`src/rtl/spi_pwm_bank.sv`:
```
// spi_pwm_bank: turns an addressed SPI write burst into CHANNELS PWM outputs.
// Each frame stages its bytes into shadow registers, and the shadows are
// copied to the live registers in one step when the frame ends. Duty changes
// only take effect at period boundaries, so an output never changes duty in
// the middle of a period. Duty can optionally fade linearly toward its target.
module spi_pwm_bank #(
  parameter int CHANNELS = 3,
  parameter int WIDTH    = 8,
  parameter int PRESCALE = 4
) (
  input  logic                sysclk,
  input  logic                rst_n,
  input  logic [7:0]          spi_dout,
  input  logic                spi_drdy,
  input  logic                spi_cs_falling,
  input  logic                spi_cs_rising,
  output logic [CHANNELS-1:0] pwm_out,
  output logic                frame_err
);

  localparam int              PW         = (PRESCALE > 1) ? $clog2(PRESCALE) : 1;
  localparam logic [PW-1:0]   PRESC_LAST = PW'(PRESCALE - 1);
  localparam logic [7:0]      CTRL_ADDR  = 8'(CHANNELS);
  localparam logic [7:0]      DIV_ADDR   = 8'(CHANNELS + 1);
  localparam logic [WIDTH-1:0] DUTY_MAX  = '1;

  // Frame decode: idle, waiting for the address byte, or receiving data bytes.
  typedef enum logic [1:0] {
    FR_IDLE,
    FR_ADDR,
    FR_DATA
  } frame_state_t;

  // Frame decode state
  frame_state_t frame_q, frame_d;
  logic [7:0]   ptr_q, ptr_d;
  logic         dirty_q, dirty_d;
  logic         perr_q, perr_d;

  // Shadow registers, written byte by byte during a frame
  logic [CHANNELS-1:0][WIDTH-1:0] sh_duty_q, sh_duty_d;
  logic [1:0]                     sh_ctrl_q, sh_ctrl_d;
  logic [7:0]                     sh_div_q, sh_div_d;

  // Live registers, updated together at commit
  logic [CHANNELS-1:0][WIDTH-1:0] target_q, target_d;
  logic                           enable_q, enable_d;
  logic                           fade_en_q, fade_en_d;
  logic [7:0]                     fade_div_q, fade_div_d;
  logic                           frame_err_q, frame_err_d;

  // PWM timebase and per-channel current duty
  logic [PW-1:0]                  presc_q, presc_d;
  logic [WIDTH-1:0]               cnt_q, cnt_d;
  logic [7:0]                     fade_cnt_q, fade_cnt_d;
  logic [CHANNELS-1:0][WIDTH-1:0] cur_q, cur_d;
  logic [CHANNELS-1:0]            pwm_q, pwm_d;

  logic       commit;
  logic       tick;
  logic       boundary;
  logic [7:0] fade_next;

  // Decode the byte stream into shadow writes and detect a committing frame end.
  // NOTE: every signal assigned in an always_comb gets a default first so no latch is inferred.
  always_comb begin
    frame_d   = frame_q;
    ptr_d     = ptr_q;
    dirty_d   = dirty_q;
    perr_d    = perr_q;
    sh_duty_d = sh_duty_q;
    sh_ctrl_d = sh_ctrl_q;
    sh_div_d  = sh_div_q;
    commit    = 1'b0;

    if (spi_cs_falling) begin
      // A new frame start also restarts a frame already in progress; shadows stay.
      frame_d = FR_ADDR;
      dirty_d = 1'b0;
      perr_d  = 1'b0;
    end else if (frame_q != FR_IDLE) begin
      if (spi_drdy) begin
        if (frame_q == FR_ADDR) begin
          ptr_d   = spi_dout;
          frame_d = FR_DATA;
        end else begin
          dirty_d = 1'b1;
          ptr_d   = ptr_q + 8'd1;
          if (ptr_q == CTRL_ADDR) begin
            sh_ctrl_d = spi_dout[1:0];
          end else if (ptr_q == DIV_ADDR) begin
            sh_div_d = spi_dout;
          end else if (ptr_q < CTRL_ADDR) begin
            for (int i = 0; i < CHANNELS; i++) begin
              if (ptr_q == 8'(i)) sh_duty_d[i] = spi_dout[WIDTH-1:0];
            end
          end else begin
            perr_d = 1'b1;
          end
        end
      end
      // A byte arriving together with the frame end is already in the *_d values.
      if (spi_cs_rising) begin
        frame_d = FR_IDLE;
        commit  = dirty_d;
      end
    end
  end

  // Copy all shadows to the live registers in the same cycle when a frame commits.
  always_comb begin
    target_d    = target_q;
    enable_d    = enable_q;
    fade_en_d   = fade_en_q;
    fade_div_d  = fade_div_q;
    frame_err_d = frame_err_q;
    if (commit) begin
      target_d    = sh_duty_d;
      enable_d    = sh_ctrl_d[0];
      fade_en_d   = sh_ctrl_d[1];
      fade_div_d  = sh_div_d;
      frame_err_d = perr_d;
    end
  end

  // Advance the timebase, update current duty at period boundaries, and form the outputs.
  always_comb begin
    tick      = (presc_q == PRESC_LAST);
    presc_d   = tick ? '0 : presc_q + PW'(1);
    cnt_d     = tick ? cnt_q + WIDTH'(1) : cnt_q;
    boundary  = tick && (cnt_q == DUTY_MAX);
    fade_next = fade_cnt_q + 8'd1;
    cur_d     = cur_q;
    fade_cnt_d = fade_cnt_q;

    if (boundary) begin
      if (!fade_en_q || (fade_div_q == 8'd0)) begin
        cur_d      = target_q;
        fade_cnt_d = 8'd0;
      end else if (fade_next == fade_div_q) begin
        fade_cnt_d = 8'd0;
        for (int i = 0; i < CHANNELS; i++) begin
          if (cur_q[i] < target_q[i]) begin
            cur_d[i] = cur_q[i] + WIDTH'(1);
          end else if (cur_q[i] > target_q[i]) begin
            cur_d[i] = cur_q[i] - WIDTH'(1);
          end
        end
      end else begin
        fade_cnt_d = fade_next;
      end
    end

    // All-zero and all-ones duties are forced so they never produce a one-cycle glitch.
    for (int i = 0; i < CHANNELS; i++) begin
      if (!enable_q || (cur_q[i] == '0)) begin
        pwm_d[i] = 1'b0;
      end else if (cur_q[i] == DUTY_MAX) begin
        pwm_d[i] = 1'b1;
      end else begin
        pwm_d[i] = (cnt_q < cur_q[i]);
      end
    end
  end

  // State registers; the shadows are a handful of flops and take the reset like the rest.
  // NOTE: sequential state uses non-blocking assignments so every flop samples pre-edge values.
  always_ff @(posedge sysclk or negedge rst_n) begin
    if (!rst_n) begin
      frame_q     <= FR_IDLE;
      ptr_q       <= 8'd0;
      dirty_q     <= 1'b0;
      perr_q      <= 1'b0;
      sh_duty_q   <= '0;
      sh_ctrl_q   <= 2'd0;
      sh_div_q    <= 8'd0;
      target_q    <= '0;
      enable_q    <= 1'b0;
      fade_en_q   <= 1'b0;
      fade_div_q  <= 8'd0;
      frame_err_q <= 1'b0;
      presc_q     <= '0;
      cnt_q       <= '0;
      fade_cnt_q  <= 8'd0;
      cur_q       <= '0;
      pwm_q       <= '0;
    end else begin
      frame_q     <= frame_d;
      ptr_q       <= ptr_d;
      dirty_q     <= dirty_d;
      perr_q      <= perr_d;
      sh_duty_q   <= sh_duty_d;
      sh_ctrl_q   <= sh_ctrl_d;
      sh_div_q    <= sh_div_d;
      target_q    <= target_d;
      enable_q    <= enable_d;
      fade_en_q   <= fade_en_d;
      fade_div_q  <= fade_div_d;
      frame_err_q <= frame_err_d;
      presc_q     <= presc_d;
      cnt_q       <= cnt_d;
      fade_cnt_q  <= fade_cnt_d;
      cur_q       <= cur_d;
      pwm_q       <= pwm_d;
    end
  end

  assign pwm_out   = pwm_q;
  assign frame_err = frame_err_q;

endmodule

```
`config.mk`:
```
export PLATFORM = ihp-sg13g2
export DESIGN_NAME = spi_pwm_bank
export DESIGN_NICKNAME = d
export VERILOG_FILES = /design/src/rtl/spi_pwm_bank.sv
export SDC_FILE = /design/constraint.sdc
export NUM_CORES = 1
export LEC_CHECK = 0
export BUFFER_PORTS_ARGS = -buffer_cell sg13g2_buf_4
export CAP_MARGIN = 20
export CORE_UTILIZATION = 38
export CTS_CLUSTER_SIZE = 5
export DETAILED_ROUTE_END_ITERATION = 12
export SLEW_MARGIN = 20
export SYNTH_ARGS = -nofsm -noshare
export SYNTH_HDL_FRONTEND = slang
export SYNTH_SLANG_ARGS = --single-unit
export TNS_END_PERCENT = 50
```
`constraint.sdc`:
```
create_clock -name sysclk -period 2 [get_ports sysclk]
set_input_delay 0.1 -clock sysclk [delete_from_list [all_inputs] [get_ports sysclk]]
set_output_delay 0.1 -clock sysclk [all_outputs]
set_load 0.05 [all_outputs]
```
# Word level (Yosys, flattened, before mapping)
# Index checks and enable logic that the tools add are counted.
op_classes:
  addsub: 10
  n_eq_ne: 11
  n_lt_le_gt_ge: 10
  reduce_logical: 25
  n_mux: 58
  bitwise_logic: 1
ops:
  columns: ["op", "count"]
  rows:
  - ["two-way mux 24 bit", 9]
  - ["two-way mux 8 bit", 18]
  - ["adder 8 x 1 -> 8 bit, second input constant", 6]
  - ["less-than comparator 8 bit", 6]
  - ["logical NOT 8 bit", 5]
  - ["equality test 8 bit, second input constant", 4]
  - ["> comparator 8 bit", 3]
  - ["subtractor 8 x 1 -> 8 bit, second input constant", 3]
  - ["two-way mux 2 bit", 11]
  - ["two-way mux 1 bit", 20]
  - ["equality test 8 x 2 -> 1 bit, second input constant", 2]
  - ["AND reduction 3 bit", 5]
  - ["nonzero test 3 bit", 5]
  - ["equality test 8 x 1 -> 1 bit, second input constant", 1]
  - ["equality test 8 x 3 -> 1 bit, second input constant", 1]
  - ["equality test 8 bit", 1]
  - ["less-than comparator 8 x 2 -> 1 bit, second input constant", 1]
  - ["nonzero test 2 bit", 3]
  - ["logical OR 1 bit", 4]
  - ["adder 2 x 1 -> 2 bit, second input constant", 1]
  - ["equality test 2 x 1 -> 1 bit, second input constant", 1]
  - ["equality test 2 bit, second input constant", 1]
  - ["logical NOT 1 bit", 2]
  - ["logical AND 1 bit", 1]
  - ["NOT 1 bit", 1]
totals:
  out_inout_bits: 4
  reg_bits: 126
  in_bits: 13
  word_cells: 138

# Longest topological paths before layout
# Gate-level depths: netlist of run 1.
logic_depth:
  depth_word: 9
  depth_mapped: 11
  ltp_nobuf: 7

# Worst setup path before layout of run 1
# Ideal clock, no wire load.
synth_path:
  path_type: "register -> register"
  start: "reg fade_cnt_q[3]"
  end: "reg cur_q[17] in the netlist's numbering"
  required_ps: 1868
  stages_incl_launch_ff: 11
  period_less_slack_ps: 1654
  setup_ps: 132
  t_arrival_ps: 1522
  path_buffers: 3
  slack_ps: 346
  path_cell_list: "dfrbpq_1 > buf_8 > and4_2 > nand4_1 > xnor2_1 > or4_1 > buf_4 > nand2b_2 > buf_8 > a221oi_1 > nand4_1"
synth_via:
  elab_chain_cells: 4
synth_rtl:
  columns: ["item", "line_no", "source"]
  rows:
  - ["from (decl)", "55", "logic [7:0] fade_cnt_q, fade_cnt_d;"]
  - ["from (signal assigned)", "202", "fade_cnt_q <= fade_cnt_d;"]
  - ["adder 8 x 1 -> 8 bit", "132", "fade_next = fade_cnt_q + 8'd1;"]
  - ["equality test 8 bit", "140", "end else if (fade_next == fade_div_q) begin"]
  - ["nonzero test 2 bit (no source line)", null, null]
  - ["AND reduction 3 bit (no source line)", null, null]
  - ["to (signal assigned)", "203", "cur_q <= cur_d;"]
  - ["to (decl)", "56", "logic [CHANNELS-1:0][WIDTH-1:0] cur_q, cur_d;"]
# No other way between the ends.
# A chain may end at the register's enable or synchronous reset.

# Worst setup path after layout of run 1
layout_path:
  start: "reg fade_cnt_q[2]"
  end: "reg cur_q[17] in the netlist's numbering"
# Same word-level chain as after synthesis.

==> results.md, run 1 <==
- Share of cells above drive strength 1: 8.48%
- Endpoints failing setup: 0
- Vias: 6781
- Via/cell ratio: 6.84
- Most common cell after layout, fill and taps aside: dfrbpq_1
- Core area: 37400 um2
- DR WL Metal4: 1.04 mm
- I/O Buffers: 16
- Nets: 1004
- Total wire length: 27.2 mm
- CTS tree: done
- RePlAce Congestion: 0.473
- Die ar.: 52700 um2
- Pwr per Cell Area: 456 nW/um2
- VDD IR max: 14.2 mV
- CTS clock-pin slew for the worst setup and hold paths: 0.03 ns
- Iteration-0 DRC Markers: 493
- Number of remaining DRC errors: 0
- Worst-skew pair later-pin latency: 0.37 ns
- CTS Buf Count: 49
- Crit. End Element: register
- Routed wire per std cell: 27.4 um
- WP data required: 2.24 ns
- Num Clock Sinks: 126
- Total Power: 7390 uW
- Gr usage total: 6.94%
- Critical path type: reg2reg
- Worst path arrival time: 2.05 ns
- Post-CTS setup buffer count: 0
- Initial Util: 38.4%
- Sequential area share after synthesis: 42.9%
- N_taps: 0
- P&R area growth vs syn: 12.8%
- WL Metal3: 13.0 mm
- Warnings, synthesis: 1
- Synth Instances: 914
- Max Cap Violations: 0
- Cell count after placement: 928
- Post-synthesis register bit count: 126
- N_diodes: 0
- Max-fanout violation count: 1
- Status: finished with violations
- Failing checks: max-fanout violations
- Clock skew: 0.00723 ns
- Internal reg-to-reg setup slack: 0.20 ns
- Netlist cell types: 33
- Min Hold Slack: 0.0489 ns
- I/O pin count: 17
- Final non-filler cell total: 991
- Vias in the first global route: 6891
- First-pass GRT wire length: 43.5 mm
- Initial antenna violation count: 0
- Final Hold Fails: 0
- Worst-margin pin slew: 0.439 ns
- Sequential cell area: 6170 um2
- Multi-input gate area: 7130 um2
- Max Fclk: 0.555 GHz
- Worst Hold Class: in2reg
- Top FF cell, synth: dfrbpq_1
- Most frequent cells in the layout: dfrbpq_1, buf_1, nand2_1, mux2_1, o21ai_1
- Syn_nets: 927
- Max clock buf depth: 3
- Min Tclk post-route: 1.80 ns
- Mapped cell area: 14400 um2
- Setup total negative slack: 0 ns
- Crit path max fanout: 8
- H-tree depth: 5
- Final ANT Viol Nets: 0
- Slew Limit Fails: 0
- Clk Tree Root Cell: buf_8
- Row cnt: 51
- Die width: 229 um
- Max-slew headroom: 82.5%
- Metal2 Routed Length: 13.1 mm
- Crit share post-route: 90.1%
- Post-detail-place hpwl: 19.9 mm
- Startpoint types: register
- Syn avg cell area: 15.7 um2
- Initial DRT Pass Iterations: 4
- Fillers: 2194
- GR Overflow Total: 0
- P_leak: 1.43 uW
- Die span in y: 229 um
- RSZ-0062 raised after global routing: no
- Pin count of the biggest net entering global routing: 17
[timing repair]
action,in CTS,in global routing
endpoints found under the hold margin,43,0
gates resized for setup,0,1
hold buffers,12,0
endpoints found under the setup margin,0,3
[cell usage after synthesis (26+ instances only)]
cell type / n / share of area [%]
a21oi_1: 40 / 2.5
buf_1: 71 / 3.6
dfrbpq_1: 126 / 43
inv_1: 42 / 1.6
mux2_1: 74 / 9.3
nand2_1: 74 / 3.7
nand2b_1: 36 / 2.3
nand3_1: 35 / 2.2
nand4_1: 32 / 2.4
nor2_1: 33 / 1.7
nor2b_1: 26 / 1.6
nor3_1: 35 / 2.2
nor4_1: 26 / 2.0
o21ai_1: 72 / 4.5
xnor2_1: 32 / 3.2
[where the power goes]
| group | internal (uW) | switching (uW) |
|---|---|---|
| registers | 3520 | 54.0 |
| clock network | 2370 | 982 |
| logic | 201 | 269 |
| total | 6090 | 1300 |
[registers in the layout, indices dropped and copies added (netlist names)]
register and cells:
cnt_q 8, cur_q 24, dirty_q 1, enable_q 1
fade_cnt_q 8, fade_div_q 8, fade_en_q 1, frame_err 1
frame_q 2, perr_q 1, presc_q 2, ptr_q 8
pwm_out 3, sh_ctrl_q 2, sh_div_q 8, sh_duty_q 24
target_q 24
[path summary, 6_finish.rpt]
path,startpoint,endpoint,depth (start not counted)
hold / removal,spi_cs_falling,dirty_q,3
hold reg to reg,cnt_q[2],cnt_q[2],1
min in group asynchronous,rst_n,fade_div_q[6],2
setup / recovery,fade_cnt_q[2],cur_q[17],8
max in group asynchronous,rst_n,target_q[11],5
setup reg to reg,fade_cnt_q[2],cur_q[17],8
[per-layer routing]
| metal | vias up | share of wire (%) | global-route usage [%] |
|---|---|---|---|
| Metal1 | 3448 | - | - |
| Metal2 | 3136 | 48 | 16.0 |
| Metal3 | 193 | 48 | 12.0 |
| Metal4 | 4 | 3.8 | 0.183 |
| Metal5 | - | 0.25 | 0 |
[metrics by stage]
step	area, um2	utilization [%]	setup WS [ns]
2_1_floorplan	14400	-	0.346
3_3_place_gp	14500	38.8	0.293
3_5_place_dp	14500	38.8	0.204
4_1_cts	16200	43.4	0.144
5_1_grt	16200	43.4	0.0247
6_report	16200	43.4	0.197
[logic make-up after synthesis]
kind of cell | count (synthesis) | share of synthesized area (%)
simple gates | 374 | 24.7
compound gates | 157 | 11.1
buf+inv | 139 | 7.54
flops | 126 | 42.9
mux | 74 | 9.34
xor+xnor | 44 | 4.44
[layout make-up]
class	count	area share (%)
multi-input cells	649	43.9
flip-flops and latches	126	38.1
clock buffers	49	9.28
repair buffers	123	7.23
inverters	42	1.41
clock inverters	2	0.0671
[critical path, stage by stage (launching register included)]
cell	delay, ns
dfrbpq_1	0.25
and4_2	0.24
nand4_1	0.19
xnor2_1	0.22
or4_1	0.25
buf_1	0.18
nor4_1	0.18
nand3_1	0.11
nand4_1	0.06
Power figures use the tool's default switching activity.
==> run 2: changes to the inputs <==
--- a/config.mk
+++ b/config.mk
@@ -5,6 +5,7 @@
 export SDC_FILE = /design/constraint.sdc
 export NUM_CORES = 1
 export LEC_CHECK = 0
+export ABC_AREA = 1
 export BUFFER_PORTS_ARGS = -buffer_cell sg13g2_buf_4
 export CAP_MARGIN = 20
 export CORE_UTILIZATION = 38
==> run 2 against run 1 <==
  * Via count is 9.6% lower
  * Setup slack worse by 0.10 ns
  * Highest routed layer is now Metal4
  * Sequential share of layout area is 3.2 points higher
  * Critical path depth is 8 higher
  * The run still ends with max-fanout violations unresolved
==> results.md, run 2 <==
- Status: finished with violations
- Failing checks: max-fanout violations
- Sequential cell area: 6180 um2 (about the same)
- CTS tree: done
- Clock skew: 0.0197 ns (+0.0125 ns)
- Vias in the first global route: 6043 (-12%)
- WP data required: 2.26 ns (+0.02 ns)
- Worst-skew pair later-pin latency: 0.38 ns (about the same)
- Syn avg cell area: 14.6 um2 (-6.9%)
- Largest cells by area after synthesis: dfrbpq_1, nand2_1, o21ai_1, xnor2_1, inv_1
- Routed wire per std cell: 23.7 um (-14%)
- Largest family of logic cells by synthesized area: simple AND/OR/NAND/NOR gates
- CP peak stage delay: 0.21 ns (-0.04 ns)
- Total Power: 7730 uW (+4.6%)
- Top FF cell, synth: dfrbpq_1
- Mapped cell area: 12700 um2 (-11%)
- RePlAce Congestion: 0.468 (-1.0%)
- Die width: 218 um (-5.0%)
- Post-detail-place hpwl: 17.5 mm (-12%)
- Largest regs: cur_q: 24 flops, sh_duty_q: 24 flops, target_q: 24 flops
- Worst slack, placed: 0.0592 ns (-0.145 ns)
- Min Tclk post-route: 1.90 ns (+0.102 ns)
- Max Cap Violations: 0 (unchanged)
- Multi-input gate area: 5630 um2 (-21%)
- Metal2 Routed Length: 12.1 mm (-7.6%)
- Pin count of the biggest net entering global routing: 17 (unchanged)
- N_taps: 0 (unchanged)
- Initial DRT Pass Iterations: 4 (unchanged)
- Post-synthesis simple-gate area fraction: 21.4% (-3.3 points)
- Netlist cell types: 29 (-12%)
- Critical path buffer and inverter count: 2 (+1)
- Max clock buf depth: 3 (unchanged)
- Crit share post-route: 95.2% (+5.1 points)
- Most frequent cells in the layout: nand2_1, dfrbpq_1, o21ai_1, inv_1, buf_1
- WL Metal3: 10.7 mm (-18%)
- Core area: 33100 um2 (-11%)
- Worst Hold Class: in2reg
- VDD IR max: 8.50 mV (-40%)
- Final non-filler cell total: 996 (+0.50%)
- Num Clock Sinks: 126 (unchanged)
- Crit path max fanout: 7 (-1)
- Nets: 1009 (+0.50%)
- Xor-xnor portion of the synthesized cell area: 5.58% (+1.1 points)
- Warnings, synthesis: 1 (unchanged)
- Post-synthesis register bit count: 126 (unchanged)
- First-pass GRT wire length: 37.9 mm (-13%)
- H-tree depth: 5 (unchanged)
- Final Util: 45.2% (+1.8 points)
- Delay-heaviest family, CP: simple AND/OR/NAND/NOR gates
- Worst path arrival time: 2.16 ns (+0.11 ns)
- Number of remaining DRC errors: 0 (unchanged)
- P_leak: 1.22 uW (-15%)
- Max-fanout violation count: 1 (unchanged)
- Sequential area share after synthesis: 48.5% (+5.5 points)
- Most common cell after layout, fill and taps aside: nand2_1
- CTS Buf Count: 49 (unchanged)
- Die span in y: 218 um (-5.0%)
- Die ar.: 47600 um2 (-9.7%)
- Gr usage total: 6.74% (-0.21 points)
- Largest area contributor in the netlist: dfrbpq_1
- Vias: 6133 (-9.6%)
- Fin worst setup slack: 0.0958 ns (-0.102 ns)
- Critical path type: reg2reg
- Cell count after placement: 928 (unchanged)
- Row cnt: 48 (-5.9%)
- CP max stage cell: dfrbpq_1
- Compound-Gate Fraction of Synth Area: 15.9% (+4.9 points)
- DR WL Metal4: 827 um (-21%)
- P&R area growth vs syn: 17.4%
- Max-slew headroom: 86.9% (+4.4 points)
- Max Fclk: 0.525 GHz (-5.3%)
- Post-synthesis mux area share: 1.14% (-8.2 points)
- I/O pin count: 17 (unchanged)
- Final ANT Viol Nets: 0 (unchanged)
- Final Hold Fails: 0 (unchanged)
- I/O Buffers: 16 (unchanged)
- Via/cell ratio: 6.16 (-10%)
- Syn_nets: 883 (-4.7%)
- Crit. End Element: register
- Initial antenna violation count: 0 (unchanged)
- Initial Util: 38.5% (about the same)
- Fillers: 1987 (-9.4%)
- Top-area cell type share of the netlist area: 48.5% (+5.5 points)
- Worst-margin pin slew: 0.328 ns (-0.111 ns)
- Iteration-0 DRC Markers: 389 (-21%)
- Worst-path cell chain: nand3_1 -> nor2_2 -> nand2_2 -> nor2_2 -> nand2_1 -> xor2_1 -> xnor2_1 -> nand4_1 -> and2_2 -> nor2_2 -> buf_1 -> nand2_2 -> buf_2 -> a21oi_1 -> nand2_1 -> nand2_1
- Synth top cells by count: nand2_1, dfrbpq_1, o21ai_1
- Startpoint types: register
- N_diodes: 0 (unchanged)
- Count leader, synth: nand2_1
- Share of cells above drive strength 1: 10.4% (+2.0 points)
- Clk Tree Root Cell: buf_8
- Endpoints failing setup: 0 (unchanged)
- Total wire length: 23.6 mm (-13%)
- CTS clock-pin slew for the worst setup and hold paths: 0.02 ns (about the same)
- Synth Instances: 870 (-4.8%)
- GR Overflow Total: 0 (unchanged)
- Pwr per Cell Area: 517 nW/um2 (+13%)
- Slew Limit Fails: 0 (unchanged)
[run 2: changes by cell type after synthesis, sizes merged, moves of 13 or more]
| cell | previous run | this run |
|---|---|---|
| nand2 | 76 | 194 |
| nor4 | 27 | 8 |
| buf | 97 | 39 |
| a21o | 17 | 3 |
| o21ai | 72 | 118 |
| nand2b | 37 | 6 |
| nor2b | 26 | 10 |
| inv | 42 | 97 |
| mux2 | 74 | 8 |
| nor2 | 33 | 57 |
| or4 | 13 | 0 |
| a22oi | 13 | 34 |
| nor3 | 35 | 10 |
| nand4 | 32 | 7 |
[run 2: per-stage QoR]
stage	area [um2]	hold slack (ns)	TNS, ns
global route	15000	0.0806	-0.0149
CTS	14900	0.0920	0
detailed placement	13200	0.262	0
finish	15000	0.0857	0
floorplan	12700	0.161	0
global placement	13200	0.258	0
[run 2: cells by family (layout without fill, tap and decap cells)]
group | count (synthesis) | count (layout)
XOR/XNOR | 49 | 49
AO/OA/AOI/OAI | 211 | 211
flip-flops | 126 | 126
buffers and inverters | 136 | 262
AND/OR/NAND/NOR | 340 | 340
multiplexers | 8 | 8
[run 2: power breakdown]
part           internal, uW  switching [uW]
sequential             3580            57.5
clock                  2370             938
combinational           312             477
[run 2: layout make-up]
| class | count | share of cell area, % |
|---|---|---|
| flip-flops and latches | 126 | 41.3 |
| clock inverters | 2 | 0.0728 |
| multi-input cells | 608 | 37.7 |
| repair buffers | 114 | 7.30 |
| inverters | 97 | 3.59 |
| clock buffers | 49 | 10.1 |
[run 2: worst register-to-register path, stage delays in order, from the launching register on]
cell      delay, ns
dfrbpq_1       0.21
nand3_1        0.16
nor2_2         0.11
nand2_2        0.07
nor2_2         0.07
nand2_1        0.07
xor2_1         0.13
xnor2_1        0.12
nand4_1        0.12
and2_2         0.12
nor2_2         0.14
buf_1          0.13
nand2_2        0.06
buf_2          0.12
a21oi_1        0.08
nand2_1        0.07
nand2_1        0.03
[run 2: path summary, 6_finish.rpt]
| kind | from | to | slack (ns) | cells past startpoint |
|---|---|---|---|---|
| setup reg to reg | fade_cnt_q[1] | cur_q[21] | 0.1 | 16 |
| setup / recovery | fade_cnt_q[1] | cur_q[21] | 0.1 | 16 |
| min in group asynchronous | rst_n | sh_div_q[0] | 0.10 | 2 |
| hold reg to reg | presc_q[1] | presc_q[1] | 0.27 | 1 |
| hold / removal | spi_dout[2] | sh_duty_q[10] | 0.09 | 3 |
| max in group asynchronous | rst_n | ptr_q[6] | 1.41 | 4 |
[run 2: repair_timing]
item / CTS / global route
setup buffers: 0 / 7
hold buffers: 10 / 0
gates resized for setup: 0 / 14
hold endpoints to repair: 11 / 0
setup endpoints to repair: 0 / 25
[run 2: layer usage]
layer / track usage [%] / share of wire [%]
Metal4: 0 / 3.5
Metal2: 16.3 / 51
Metal3: 11.2 / 45
Metal5: 0 / 0
==> run 3: changes to the inputs <==
--- a/config.mk
+++ b/config.mk
@@ -9,7 +9,7 @@
 export BUFFER_PORTS_ARGS = -buffer_cell sg13g2_buf_4
 export CAP_MARGIN = 20
 export CORE_UTILIZATION = 38
-export CTS_CLUSTER_SIZE = 5
+export CTS_BUF_LIST = sg13g2_buf_4 sg13g2_buf_8
 export DETAILED_ROUTE_END_ITERATION = 12
 export SLEW_MARGIN = 20
 export SYNTH_ARGS = -nofsm -noshare
==> run 3 against run 2 <==
  * The flow still finishes with violations (max-fanout violations)
  * Sequential power is essentially flat
  * Flip-flop and latch count is the same
  * Total power shrank 8.9%
  * Count of clock-buffer cells in the layout is the same
  * Clock skew shrank 0.011 ns
  * Cell count shrank 0.70%
  * Critical path depth is the same
  * Final area shrank 2.8%
  * Via count shrank 1.6%
  * Core utilization shrank 1.3 points
  * Clock power shrank 21%
  * Highest routed layer is now Metal5
==> results.md, run 3 (synthesized netlist as in run 2, its figures left out) <==
- Share of cells above drive strength 1: 10.4% (-0.027 points)
- Min Tclk post-route: 1.88 ns (-0.0284 ns)
- Crit share post-route: 93.8% (-1.4 points)
- Initial DRT Pass Iterations: 4 (unchanged)
- WL Metal3: 10.6 mm (-0.51%)
- Total wire length: 23.4 mm (-0.91%)
- Die span in y: 218 um (unchanged)
- CTS Buf Count: 49 (unchanged)
- Startpoint types: register
- Gr usage total: 6.72% (-0.012 points)
- Max clock buf depth: 3 (unchanged)
- Clock skew: 0.00834 ns (-0.0114 ns)
- RePlAce Congestion: 0.468 (unchanged)
- VDD IR max: 8.16 mV (-4.0%)
- Min Hold Slack: 0.0256 ns (-0.0601 ns)
- Row cnt: 48 (unchanged)
- Final Util: 43.9% (-1.3 points)
- Most frequent cells in the layout: nand2_1, dfrbpq_1, o21ai_1, inv_1, buf_1
- Largest regs: cur_q: 24 flops, sh_duty_q: 24 flops, target_q: 24 flops
- Worst-margin pin slew: 0.324 ns (-0.00405 ns)
- Nets: 1002 (-0.69%)
- Max Fclk: 0.533 GHz (+1.5%)
- Initial antenna violation count: 0 (unchanged)
- Endpoints failing setup: 0 (unchanged)
- Delay-heaviest family, CP: simple AND/OR/NAND/NOR gates
- Post-route cell area: 14500 um2 (-2.8%)
- Most common cell after layout, fill and taps aside: nand2_1
- Slew Limit Fails: 0 (unchanged)
- P&R area growth vs syn: 14.2%
- Post-DP Area: 13200 um2 (unchanged)
- CP peak stage delay: 0.21 ns (about the same)
- Pwr per Cell Area: 485 nW/um2 (-6.3%)
- GR Overflow Total: 0 (unchanged)
- DR WL Metal4: 555 um (-33%)
- Crit path max fanout: 8 (+1)
- Final ANT Viol Nets: 0 (unchanged)
- Critical path buffer and inverter count: 2 (unchanged)
- H-tree depth: 5 (unchanged)
- Iteration-0 DRC Markers: 373 (-4.1%)
- Via/cell ratio: 6.10 (-0.92%)
- Max-fanout violation count: 1 (unchanged)
- P_leak: 1.23 uW (+1.1%)
- Vias in the first global route: 6028 (-0.25%)
- Routed wire per std cell: 23.6 um (-0.21%)
- CP max stage cell: dfrbpq_1
- CTS tree: done
- Worst-skew pair later-pin latency: 0.30 ns (-0.08 ns)
- Initial Util: 38.5% (unchanged)
- First-pass GRT wire length: 37.8 mm (-0.23%)
- Die ar.: 47600 um2 (unchanged)
- CTS clock-pin slew for the worst setup and hold paths: 0.02 ns (about the same)
- I/O Buffers: 16 (unchanged)
- Post-detail-place hpwl: 17.5 mm (unchanged)
- Worst-path cell chain: nand3_1 -> nor2_2 -> nand2_2 -> nor2_2 -> nand2_1 -> xor2_1 -> xnor2_1 -> nand4_1 -> and2_2 -> nor2_2 -> buf_8 -> o21ai_1 -> buf_2 -> a21oi_1 -> nand2_1 -> nand2_1
- N_diodes: 0 (unchanged)
- Critical path type: reg2reg
- Metal2 Routed Length: 12.2 mm (+0.82%)
- Core area: 33100 um2 (unchanged)
- I/O pin count: 17 (unchanged)
- Worst Hold Class: in2reg
- Max-slew headroom: 87.1% (+0.16 points)
- Vias: 6034 (-1.6%)
- Clk Tree Root Cell: buf_8
- Worst path arrival time: 2.05 ns (-0.11 ns)
- Status: finished with violations
- Final Hold Fails: 0 (unchanged)
- Number of remaining DRC errors: 0 (unchanged)
- Crit. End Element: register
- Failing checks: max-fanout violations
- Num Clock Sinks: 126 (unchanged)
- Die width: 218 um (unchanged)
- N_taps: 0 (unchanged)
- Pin count of the biggest net entering global routing: 17 (unchanged)
- Max Cap Violations: 0 (unchanged)
- WP data required: 2.18 ns (-0.08 ns)
- Setup total negative slack: 0 ns (unchanged)
[run 3: cell types whose count changed in the layout (fill, tap and decap cells not counted)]
| cell | previous run | this run |
|---|---|---|
| buf_8 | 35 | 52 |
| buf_16 | 16 | 0 |
| buf_1 | 75 | 72 |
| dlygate4sd3_1 | 10 | 7 |
| buf_2 | 10 | 8 |
[run 3: per-layer routing]
metal	share of wire, %	up-vias	GRT usage (%)
Metal1	-	3212	-
Metal2	52	2702	16.5
Metal3	45	116	11.0
Metal4	2.4	4	0
Metal5	0.051	-	0
[run 3: tightest hold or removal path: cells and delay by family]
kind	cells	cell delay, ns
AOI/OAI and AO/OA	2	0.12
buffers and inverters	1	0.06
[run 3: final cells by class]
cell class / count / area (um2)
fillers: 2021 / 18600
flip-flops and latches: 126 / 6180
multi-input cells: 608 / 5630
clock buffers: 49 / 1160
repair buffers: 107 / 1030
inverters: 97 / 537
clock inverters: 2 / 10.9
[run 3: stage by stage]
stage / worst slack [ns] / cells / total power [uW]
after floorplan: 0.311 / 870 / 4260
after CTS: 0.0122 / 986 / 7060
after global routing: -0.0101 / 989 / 7320
final: 0.124 / 989 / 7050
after global placement: 0.162 / 928 / 4410
after detailed placement: 0.0592 / 928 / 4420
[run 3: timing repair]
action | 4_1_cts | 5_1_grt
endpoints found under the hold margin | 8 | 0
setup buffers | 0 | 3
endpoints found under the setup margin | 0 | 26
hold buffers | 7 | 0
gates resized for setup | 0 | 12
[run 3: path summary, 6_finish.rpt]
kind                          startpoint            end  slack [ns]  depth (start not counted)
min                          spi_dout[3]       ptr_q[3]        0.03                          3
max                        fade_cnt_q[1]       cur_q[5]        0.12                         16
min in group asynchronous          rst_n  fade_cnt_q[1]        0.17                          2
max in group asynchronous          rst_n       ptr_q[2]        1.33                          4
max reg2reg                fade_cnt_q[1]       cur_q[5]        0.12                         16
min reg2reg                   presc_q[1]     presc_q[1]        0.27                          1
[run 3: report_power, final]
| group | switching, uW | internal [uW] |
|---|---|---|
| clock | 838 | 1790 |
| combinational | 474 | 308 |
| sequential | 56.8 | 3580 |
